### src/rtl/vedic_mul_seq_ctrl_pkg.sv
// Shared types for the sequential vedic multiplier.
// States and digit/partial-product widths.
package vedic_pkg;

  typedef enum logic [1:0] {
    IDLE,
    RUN,
    DONE
  } state_t;

  localparam int DIGIT_W = 2;
  localparam int PP_W    = 4;

endpackage

### src/rtl/vedic_mul_seq_ctrl_if.sv
// Operand/result valid-ready bundle.
// master = producer/consumer side, slave = multiplier side.
interface vedic_mul_seq_ctrl_if #(
  parameter int WIDTH = 8
);

  logic               in_valid;
  logic               in_ready;
  logic [WIDTH-1:0]   a;
  logic [WIDTH-1:0]   b;
  logic               out_valid;
  logic               out_ready;
  logic [2*WIDTH-1:0] product;

  modport master (
    output in_valid,
    output a,
    output b,
    output out_ready,
    input  in_ready,
    input  out_valid,
    input  product
  );

  modport slave (
    input  in_valid,
    input  a,
    input  b,
    input  out_ready,
    output in_ready,
    output out_valid,
    output product
  );

endinterface

### src/rtl/vedic_mul_seq_ctrl_vedic_2x2.sv
// Combinational 2x2 vedic (urdhva) multiplier.
// Vertical/crosswise digit products with a single carry.
module vedic_2x2
  import vedic_pkg::*;
(
  input  logic [DIGIT_W-1:0] mul_1,
  input  logic [DIGIT_W-1:0] mul_2,
  output logic [PP_W-1:0]    product
);

  logic cross_a;
  logic cross_b;
  logic carry;
  logic top;

  assign cross_a = mul_1[1] & mul_2[0];
  assign cross_b = mul_1[0] & mul_2[1];
  assign carry   = cross_a & cross_b;
  assign top     = mul_1[1] & mul_2[1];

  assign product[0] = mul_1[0] & mul_2[0];
  assign product[1] = cross_a ^ cross_b;
  assign product[2] = top ^ carry;
  assign product[3] = top & carry;

endmodule

### src/rtl/vedic_mul_seq_ctrl.sv
// Digit-serial WIDTH x WIDTH multiplier around one vedic_2x2.
// VEDIC_SEQ_ZERO_SKIP_EN: zero operands finish in one cycle.
module vedic_mul_seq_ctrl
  import vedic_pkg::*;
#(
  parameter int WIDTH = 8
) (
  input  logic                 clk,
  input  logic                 rst_n,
  vedic_mul_seq_ctrl_if.slave  bus,
  output logic                 busy
);

  localparam int D  = WIDTH / 2;
  localparam int IW = (D > 1) ? $clog2(D) : 1;
  localparam int PW = 2 * WIDTH;

  localparam logic [IW-1:0] IMAX = IW'(D - 1);

  state_t state_q, state_n;

  logic [IW-1:0]    i_q, i_n;
  logic [IW-1:0]    j_q, j_n;
  logic [WIDTH-1:0] a_q, a_n;
  logic [WIDTH-1:0] b_q, b_n;
  logic [PW-1:0]    acc_q, acc_n;
  logic [PW-1:0]    prod_q, prod_n;
  logic             ov_q, ov_n;

  logic [DIGIT_W-1:0] da;
  logic [DIGIT_W-1:0] db;
  logic [PP_W-1:0]    pp4;
  logic [IW:0]        dsum;
  logic [PW-1:0]      pp_sh;
  logic [PW-1:0]      acc_sum;
  logic               last;
  logic               take;
  logic               give;
  logic               zero_op;

  assign da = a_q[DIGIT_W*i_q +: DIGIT_W];
  assign db = b_q[DIGIT_W*j_q +: DIGIT_W];

  vedic_2x2 u_mul (
    .mul_1   (da),
    .mul_2   (db),
    .product (pp4)
  );

  assign dsum    = {1'b0, i_q} + {1'b0, j_q};
  assign pp_sh   = PW'(pp4) << {dsum, 1'b0};
  assign acc_sum = acc_q + pp_sh;
  assign last    = (i_q == IMAX) && (j_q == IMAX);
  assign take    = bus.in_valid && (state_q == IDLE);
  assign give    = bus.out_ready && ov_q;

`ifdef VEDIC_SEQ_ZERO_SKIP_EN
  assign zero_op = (bus.a == '0) || (bus.b == '0);
`else
  assign zero_op = 1'b0;
`endif

  always_comb begin
    state_n = state_q;
    i_n     = i_q;
    j_n     = j_q;
    a_n     = a_q;
    b_n     = b_q;
    acc_n   = acc_q;
    prod_n  = prod_q;
    ov_n    = ov_q;
    unique case (state_q)
      IDLE: begin
        if (take) begin
          a_n   = bus.a;
          b_n   = bus.b;
          acc_n = '0;
          i_n   = '0;
          j_n   = '0;
          if (zero_op) begin
            prod_n  = '0;
            ov_n    = 1'b1;
            state_n = DONE;
          end else begin
            state_n = RUN;
          end
        end
      end
      RUN: begin
        acc_n = acc_sum;
        if (last) begin
          prod_n  = acc_sum;
          ov_n    = 1'b1;
          i_n     = '0;
          j_n     = '0;
          state_n = DONE;
        end else if (j_q == IMAX) begin
          j_n = '0;
          i_n = i_q + 1'b1;
        end else begin
          j_n = j_q + 1'b1;
        end
      end
      DONE: begin
        if (give) begin
          ov_n    = 1'b0;
          state_n = IDLE;
        end
      end
      default: begin
        state_n = IDLE;
      end
    endcase
  end

  always_ff @(posedge clk or negedge rst_n) begin
    if (!rst_n) begin
      state_q <= IDLE;
      i_q     <= '0;
      j_q     <= '0;
      a_q     <= '0;
      b_q     <= '0;
      acc_q   <= '0;
      prod_q  <= '0;
      ov_q    <= 1'b0;
    end else begin
      state_q <= state_n;
      i_q     <= i_n;
      j_q     <= j_n;
      a_q     <= a_n;
      b_q     <= b_n;
      acc_q   <= acc_n;
      prod_q  <= prod_n;
      ov_q    <= ov_n;
    end
  end

  assign bus.in_ready  = (state_q == IDLE);
  assign bus.out_valid = ov_q;
  assign bus.product   = prod_q;
  assign busy          = (state_q != IDLE);

endmodule

### src/flat_wrapper.sv
// flat-port wrapper written by rule: the top's interface ports become plain ports
module vedic_mul_seq_ctrl_flat import vedic_pkg::*;
#(
  parameter int WIDTH = 8
)
  (clk, rst_n, busy, bus_in_valid, bus_a, bus_b, bus_out_ready, bus_in_ready, bus_out_valid, bus_product);
  vedic_mul_seq_ctrl_if #(.WIDTH(WIDTH)) bus_i ();
  input  logic clk;
  input  logic rst_n;
  output logic busy;
  input wire logic [$bits(bus_i.in_valid)-1:0] bus_in_valid;
  input wire logic [$bits(bus_i.a)-1:0] bus_a;
  input wire logic [$bits(bus_i.b)-1:0] bus_b;
  input wire logic [$bits(bus_i.out_ready)-1:0] bus_out_ready;
  output wire logic [$bits(bus_i.in_ready)-1:0] bus_in_ready;
  output wire logic [$bits(bus_i.out_valid)-1:0] bus_out_valid;
  output wire logic [$bits(bus_i.product)-1:0] bus_product;
  assign bus_i.in_valid = bus_in_valid;
  assign bus_i.a = bus_a;
  assign bus_i.b = bus_b;
  assign bus_i.out_ready = bus_out_ready;
  assign bus_in_ready = bus_i.in_ready;
  assign bus_out_valid = bus_i.out_valid;
  assign bus_product = bus_i.product;
  vedic_mul_seq_ctrl #(.WIDTH(WIDTH)) u_core (.clk(clk), .rst_n(rst_n), .bus(bus_i), .busy(busy));
endmodule
### config.mk
export PLATFORM = ihp-sg13g2
export DESIGN_NAME = vedic_mul_seq_ctrl_flat
export DESIGN_NICKNAME = d
export VERILOG_FILES = /design/src/rtl/vedic_mul_seq_ctrl_pkg.sv /design/src/rtl/vedic_mul_seq_ctrl_if.sv /design/src/rtl/vedic_mul_seq_ctrl_vedic_2x2.sv /design/src/rtl/vedic_mul_seq_ctrl.sv /design/src/flat_wrapper.sv
export SDC_FILE = /design/constraint.sdc
export NUM_CORES = 1
export LEC_CHECK = 0
export ABC_AREA = 1
export BUFFER_PORTS_ARGS = -buffer_cell sg13g2_buf_1
export CORE_MARGIN = 30
export CORE_UTILIZATION = 30
export DETAILED_ROUTE_END_ITERATION = 6
export GPL_TIMING_DRIVEN = 1
export MAX_ROUTING_LAYER = Metal4
export PLACE_DENSITY = 0.59
export SKIP_CTS_REPAIR_TIMING = 1
export SLEW_MARGIN = 20
export SYNTH_ARGS = -nofsm -noshare
export SYNTH_HDL_FRONTEND = slang
export SYNTH_SLANG_ARGS = --single-unit
### constraint.sdc
create_clock -name clk -period 6.9 [get_ports clk]
set_clock_uncertainty 0.2 [all_clocks]
set_input_delay 0.69 -clock clk [delete_from_list [all_inputs] [get_ports clk]]
set_output_delay 0.69 -clock clk [all_outputs]
set_load 0.1 [all_outputs]
==> flow_results.org, run 1 <==
** Run status
- The flow ran to the end, and the final reports show no timing, DRC or antenna violations.

** Timing
- Maximum clock frequency :: 336 MHz
- Transition at the pin with the smallest max-transition slack :: 437 ps
- In the final timing run, aggregate negative setup slack is 0 ps.
- Total count of max-transition violations in the final report :: 0
- Tcrit/Tclk final :: 0.431
- Final Hold Fails :: 0
- The number of max-fanout violations in the final report was 0.
- Setup repair after global routing missed its margin :: false
- Shortest period the worst path allows :: 2980 ps
- PnR worst setup slack :: 3920 ps
- Worst-case headroom to the max-slew limit :: 0.826
- Setup violations remaining at the end of the flow were counted as 0.

** Detailed routing
- Before antenna repair, the detailed router went through 5 iterations.
- Using the TritonRoute via totals, the vias-per-cell ratio works out to 5.87.
- The detailed router finished its first iteration with 131 violations.
- The final layout contains routed wiring with a total length of 11200 um.
- Number of vias after detailed routing :: 2720
- DRC violation count after routing :: 0
- WL per Instance :: 24.2 um
- In this run the remaining antenna-violating nets after routing total 0.

** CTS
- Max Root-Sink Buffers :: 2
- Insertion delay to the later sink of the worst-skew pair :: 180 ps
- Clock tree synthesis selected as its root buffer the cell sg13g2_buf_8.
- TritonCTS built the clock tree.
- Number of buffers created by CTS :: 9
- The clock drives 55 sinks.
- H-Tree Level Count :: 3
- CTS clock-pin slew for the worst setup and hold paths :: 30 ps

** Finish
- Post-route non-filler standard cell count :: 463
- Compared with the post-synthesis result, the final layout area differs by 7.93%.
- Once layout is complete, the utilization of the core stands at 0.326.
- The repair_antennas step left the layout with diodes totalling 0.
- At the end of the flow, the number of nets in the layout was 484.
- Share of post-route cells with drive strength above 1 :: 0.110

** Setup path
- The largest individual stage delay along the critical path comes from the cell sg13g2_dfrbpq_1.
- STA classifies the critical path startpoint as a flop.
- The critical path goes through xor2_1 > inv_1 > nor2_1 > a21oi_2 > nand3_1 > xnor2_1 > o21ai_1 > nand2_1 > nand2_2 > nand2_2 > nand2_2 > nand2_2 > nand3_1 > nand3_1 > nand2_1 > nand2_2 > nand2_2 > nand3_1 > nand2_2 > nand3_1 > nand2_1 > nand3_1 > nand3_1 > nand2_1.
- Critical Path Max Stage Delay :: 340 ps
- Arr. time, crit path :: 2830 ps
- CP max FO :: 8
- Crit Path Class :: reg -> reg
- For the worst setup path, the data required time is 6750 ps.
- Type of element capturing the critical path :: flop

** Pwr
- For this design the static power due to leakage is 0.846 uW.
- VDD sags by at most 3540 uV.
- Power density relative to cell area :: 257 nW/um^2

** Synth
- The largest total area in the synthesized netlist belongs to sg13g2_dfrbpq_1.
- Counting every net in the synthesized netlist gives 423.
- Sorting the synthesized cells by how often they occur yields 82 x sg13g2_nand2_1, 55 x sg13g2_dfrbpq_1, 39 x sg13g2_o21ai_1.
- Each instance of the synthesized netlist takes up on average 14.7 um^2.
- Primary flip-flop cell chosen by synthesis mapping :: sg13g2_dfrbpq_1
- Number of instances in the synthesized netlist :: 403
- For this run, the number of Yosys warnings is 1.
- Sequential area share after synthesis :: 0.455
- Distinct cell type count of the synthesized netlist :: 31
- Fraction of synthesized cell area taken by the top area cell type :: 0.455
- Area of the mapped netlist :: 5930 um^2
- Most frequent cell after synthesis :: sg13g2_nand2_1
- Ranking of synthesized cells by area :: sg13g2_dfrbpq_1 45%, sg13g2_nand2_1 10%, sg13g2_o21ai_1 6.0%
- The synthesized design contains 55 register bits.

** Placed design
- Cell total after placement :: 453
- Dpl hpwl :: 9140 um
- OpenSTA, run right after detailed placement, puts the worst setup slack at 3920 ps.
- Final estimated routing congestion in global placement :: 0.594
- During placement, the flow inserted port buffers numbering 38.

** Global routing
- Vias in the first global route :: 2898
- Total routing usage reported by global routing :: 0.0545
- Wire length of the first global-routing pass :: 17900 um
- Gr ovfl total :: 0
- Pin count of the biggest net entering global routing :: 9
- The initial antenna violation count was 0.

** Die
- Width of the die :: 201 um
- Number of placement rows :: 37
- For this floorplan the total number of well-tap instances is 0.
- For this configuration, the core starts out at a cell density of 0.302.
- The core region is 19600 um^2.
- In this run the vertical extent of the chip is 201 um.
- Top-Level Pins :: 39
- The die covers 40200 um^2.

** Run
- The tool flagged a number of max-cap violations equal to 0.

** Min path
- Tightest Hold Check Type :: reg -> reg
==> final timing paths <==
| path | from | to | slack [ps] | cells past startpoint |
|---|---|---|---|---|
| setup / recovery | u_core.i_q[0]$_DFFE_PN0P_ | u_core.acc_q[14]$_DFFE_PN0P_ | 3920 | 24 |
| min in group asynchronous | rst_n | u_core.state_q[0]$_DFFE_PN0P_ | 560 | 1 |
| hold / removal | u_core.bus.product[10]$_DFFE_PN0P_ | u_core.bus.product[10]$_DFFE_PN0P_ | 80 | 2 |
| setup reg to reg | u_core.i_q[0]$_DFFE_PN0P_ | u_core.acc_q[14]$_DFFE_PN0P_ | 3920 | 24 |
| max in group asynchronous | rst_n | u_core.bus.product[13]$_DFFE_PN0P_ | 5130 | 4 |
| hold reg to reg | u_core.bus.product[10]$_DFFE_PN0P_ | u_core.bus.product[10]$_DFFE_PN0P_ | 80 | 2 |
==> report_power, final <==
| part | switching, uW | internal (uW) |
|---|---|---|
| Sequential | 59.9 | 628 |
| Clock | 75.8 | 96.5 |
| Combinational | 543 | 243 |
| Total | 679 | 967 |
==> worst max-delay path, delay by kind of cell (launching register included) <==
kind | cells | cell delay, ps
AND/OR/NAND/NOR | 19 | 1440
XOR/XNOR | 2 | 370
flip-flops | 1 | 340
AO/OA/AOI/OAI | 2 | 330
buffers and inverters | 1 | 170
==> placed cells by master (no fill, tap or decap), types with 15 or more instances in the layout <==
cell,synthesis,final
sg13g2_buf_1,5,60
sg13g2_dfrbpq_1,55,55
sg13g2_mux2_1,16,16
sg13g2_a21oi_1,20,20
sg13g2_nand3_1,30,30
sg13g2_o21ai_1,39,39
sg13g2_nand2_1,82,82
sg13g2_nand2_2,15,15
sg13g2_inv_1,37,38
sg13g2_nor2_1,34,34
==> state kept, by name, summed over array words and instances (netlist names) <==
name	count
u_core.bus.out_valid	1
u_core.state_q	2
u_core.acc_q	16
u_core.j_q	2
u_core.bus.product	16
u_core.b_q	8
u_core.a_q	8
u_core.i_q	2
==> area by class of cell <==
type / instances / area [um^2]
multi-input cells: 295 / 2780
clock inverters: 1 / 5.44
fillers: 1338 / 13200
inverters: 43 / 270
clock buffers: 9 / 212
flip-flops and latches: 55 / 2690
repair buffers: 60 / 435
==> metal layers <==
metal	vias up	track usage	part of all wire	wire length [um]
Metal1	1462	-	-	-
Metal2	1219	0.0959	0.53	5900
Metal3	39	0.0641	0.44	4950
Metal4	0	0.000778	0.030	336
Metal5	-	-	0	0
==> through the flow <==
| step | hold slack [ps] | power, uW | instance area [um^2] |
|---|---|---|---|
| 2_1_floorplan | 71.4 | 1340 | 5930 |
| 6_report | 84.5 | 1650 | 6400 |
| 4_1_cts | 90.3 | 1660 | 6400 |
| 5_1_grt | 98.7 | 1760 | 6400 |
| 3_5_place_dp | 80.8 | 1480 | 6180 |
| 3_3_place_gp | 76.0 | 1470 | 6180 |
==> cell families after synthesis <==
kind of cell | synth area share
AOI/OAI and AO/OA | 0.108
buffers and inverters | 0.0765
and+or+nand+nor | 0.295
xor gates and xnor gates | 0.0171
muxes | 0.0490
DFF | 0.455
(Power assumes the default switching activity.)
==> inputs of run 2 (changes only) <==
Clock period 6.9 ns to 3 ns, I/O delays scaled along.
==> run 2 against run 1 <==
  * Sequential share of layout area down 1.9 points
  * Clock-buffer cell count unchanged
  * Total power up 150%
  * Critical endpoint is now u_core.bus.product[2]$_DFFE_PN0P_
  * Largest cell class unchanged
==> flow_results.org, run 2 (synthesis results as in run 1) <==
** Run status
- Run status :: completed

** Setup path
- Flop2flop setup slack :: 40 ps (-3880 ps)
- The worst setup path is of the reg -> reg kind.
- Type of element capturing the critical path :: flop
- Required time of the critical path :: 2860 ps (-3890 ps)
- Slowest library cell on the worst path :: sg13g2_dfrbpq_2
- The most numerous cell type found on the critical path is sg13g2_buf_1.
- The arrival time reported for the critical path endpoint came to 2810 ps (-20 ps).
- The maximum net fanout on the critical path was 8 (unchanged).
- Critical Path Max Stage Delay :: 250 ps (-90 ps)
- Setup crit start kind :: flop

** Timing
- The total setup violations reported at the end of the flow is 0 (unchanged).
- The maximum clock rate was 338 MHz (+0.69%).
- Max-fanout violation count :: 0 (unchanged)
- The time the final worst path needs with I/O delays and setup is 2960 ps (-20.3 ps).
- The count of pins over their slew limit is 0 (unchanged).
- The sum of negative setup slack was 0 ps (unchanged).
- Final Hold Fails :: 0 (unchanged)
- Transition at the pin with the smallest max-transition slack :: 463 ps (+26.1 ps)
- Tcrit/Tclk final :: 0.985 (+0.554)
- Worst-case headroom to the max-slew limit :: 0.815 (-0.0104)
- PnR worst setup slack :: 44.7 ps (-3880 ps)

** Finish
- Sequential standard cell area :: 2700 um^2 (+0.27%)
- Most common cell after layout, fill and taps aside :: sg13g2_buf_1
- Synthesis-to-layout area growth :: 13.3%
- NumNets Final :: 519 (+7.2%)
- The share of layout cells above drive strength 1 came to 0.127 (+0.0164).
- Multi-input gate area :: 2800 um^2 (+0.65%)
- The filler cell count in the final layout was 1309 (-2.2%).
- The final cell area excluding filler cells came to 6710 um^2 (+4.9%).
- Highest-count cells in the layout ignoring fill and taps :: 91 x sg13g2_buf_1, 81 x sg13g2_nand2_1, 51 x sg13g2_dfrbpq_1, 39 x sg13g2_o21ai_1, 38 x sg13g2_inv_1
- The number of diodes came to 0 (unchanged).

** Die
- The initial cell density of the core was 0.302 (unchanged).
- The area of the core was 19600 um^2 (unchanged).
- Total number of tap cells :: 0 (unchanged)
- The number of ports placed on the die boundary was 39 (unchanged).
- The die extent in y came to 201 um (unchanged).
- The width of the die came to 201 um (unchanged).
- The number of core rows was 37 (unchanged).
- Full die area :: 40200 um^2 (unchanged)

** Detailed routing
- The count of antenna-violating nets left after detailed routing was 0 (unchanged).
- WL per Instance :: 23.8 um (-1.6%)
- The detailed-route via count was 2866 (+5.4%).
- Final wirelength :: 11800 um (+5.8%)
- The post-route DRC violation count was 0 (unchanged).
- Number of optimization iterations in the first detailed-route pass :: 4 (-1)
- Average via count per standard cell :: 5.76 (-2.0%)
- 1st-iter DRT viols :: 113 (-14%)

** Pwr
- The net switching power figure was 1660 uW (+150%).
- The internal portion of total power came to 2390 uW (+150%).
- Seq pwr share :: 0.391 (-0.027)
- The fraction of power spent switching nets came to 0.411 (-0.00178).
- Clock power frac :: 0.100 (-0.005)
- Worst IR Drop VDD :: 9640 uV (+170%)
- Combinational cell fraction of total power :: 0.509 (+0.032)
- Power density relative to cell area :: 604 nW/um^2 (+130%)
- The cell leakage power is 0.831 uW (-1.8%).

** Placed design
- Dpl cell area :: 6220 um^2 (+0.59%)
- The number of port buffers came to 38 (unchanged).
- Post-Place Setup Slack :: 113 ps (-3810 ps)
- The half-perimeter wire length after detailed placement came to 9130 um (-0.14%).
- The weighted congestion at the end of routability-driven global placement is 0.601 (+1.2%).

** Min path
- Tightest Hold Check Type :: reg -> reg

** Global routing
- The global routing usage summed across all routing layers came to 0.0547 (+0.000271).
- The initial antenna violation count was 0 (unchanged).
- Pin count of the biggest net entering global routing :: 9 (unchanged)
- The first-pass GRT wire length is 17700 um (-0.84%).
- The via count of the first global-routing pass was 2766 (-4.6%).
- The remaining global-route overflow is 0 (unchanged).

** CTS
- The clock sink total is 55 (unchanged).
- The count of H-tree levels built during CTS is 3 (unchanged).
- Number of buffers created by CTS :: 9 (unchanged)
- Clock Tree Root :: sg13g2_buf_8
- Clock tree from TritonCTS :: done
- CTS clock-pin slew for the worst setup and hold paths :: 30 ps (about the same)
- Insertion delay to the later sink of the worst-skew pair :: 180 ps (about the same)
- The worst-case clock buffer depth came to 2 (unchanged).

** Run
- The reported max-cap violation count is 0 (unchanged).
-- run 2: cell types whose count changed in the layout (fill, tap and decap cells not counted), sizes merged --
cell  delta
buf     +35
-- run 2: worst paths after layout --
| path | to | from | cells after the start |
|---|---|---|---|
| min | u_core.bus.product[13]$_DFFE_PN0P_ | u_core.bus.product[13]$_DFFE_PN0P_ | 2 |
| max | u_core.bus.product[2]$_DFFE_PN0P_ | u_core.i_q[0]$_DFFE_PN0P_ | 28 |
| max reg2reg | u_core.bus.product[2]$_DFFE_PN0P_ | u_core.i_q[0]$_DFFE_PN0P_ | 28 |
| max in group asynchronous | u_core.bus.product[7]$_DFFE_PN0P_ | rst_n | 4 |
| min in group asynchronous | u_core.b_q[2]$_DFFE_PN0P_ | rst_n | 1 |
| min reg2reg | u_core.bus.product[13]$_DFFE_PN0P_ | u_core.bus.product[13]$_DFFE_PN0P_ | 2 |
-- run 2: worst max-delay path: cells and delay by family (launching register included) --
family                 cells  cell delay (ps)
buffers and inverters     20             1550
AND/OR/NAND/NOR            4              390
AO/OA/AOI/OAI              3              280
flip-flops                 1              250
XOR/XNOR                   1              170
-- run 2: power by group through the flow --
stage / clock network, uW / logic, uW / registers, uW
after global placement: 0 / 1800 / 1590
after detailed placement: 0 / 1820 / 1590
after global routing: 440 / 2260 / 1610
final: 405 / 2060 / 1590
after floorplan: 0 / 1250 / 1830
after CTS: 417 / 1830 / 1590
-- run 2: area by class of cell --
type	count	share of cell area
timing repair buffer	95	0.108
clock inverter	1	0.000811
multi-input combinational	295	0.417
clock buffer	9	0.0316
sequential	55	0.402
inverter	43	0.0403
-- run 2: through the flow --
step	utilization	hold slack, ps	instances	total power [uW]
floorplan	-	71.4	403	3080
global placement	0.317	77.4	458	3390
detailed placement	0.317	80.4	458	3420
CTS	0.328	88.2	468	3830
global route	0.342	80.7	498	4320
finish	0.342	84.3	498	4050
-- run 2: routing by layer --
metal / vias up / GRT usage / wire [um]
Metal5: - / - / 0
Metal4: 0 / 0 / 594
Metal3: 68 / 0.0633 / 5000
Metal2: 1261 / 0.0985 / 6240
Metal1: 1537 / - / -
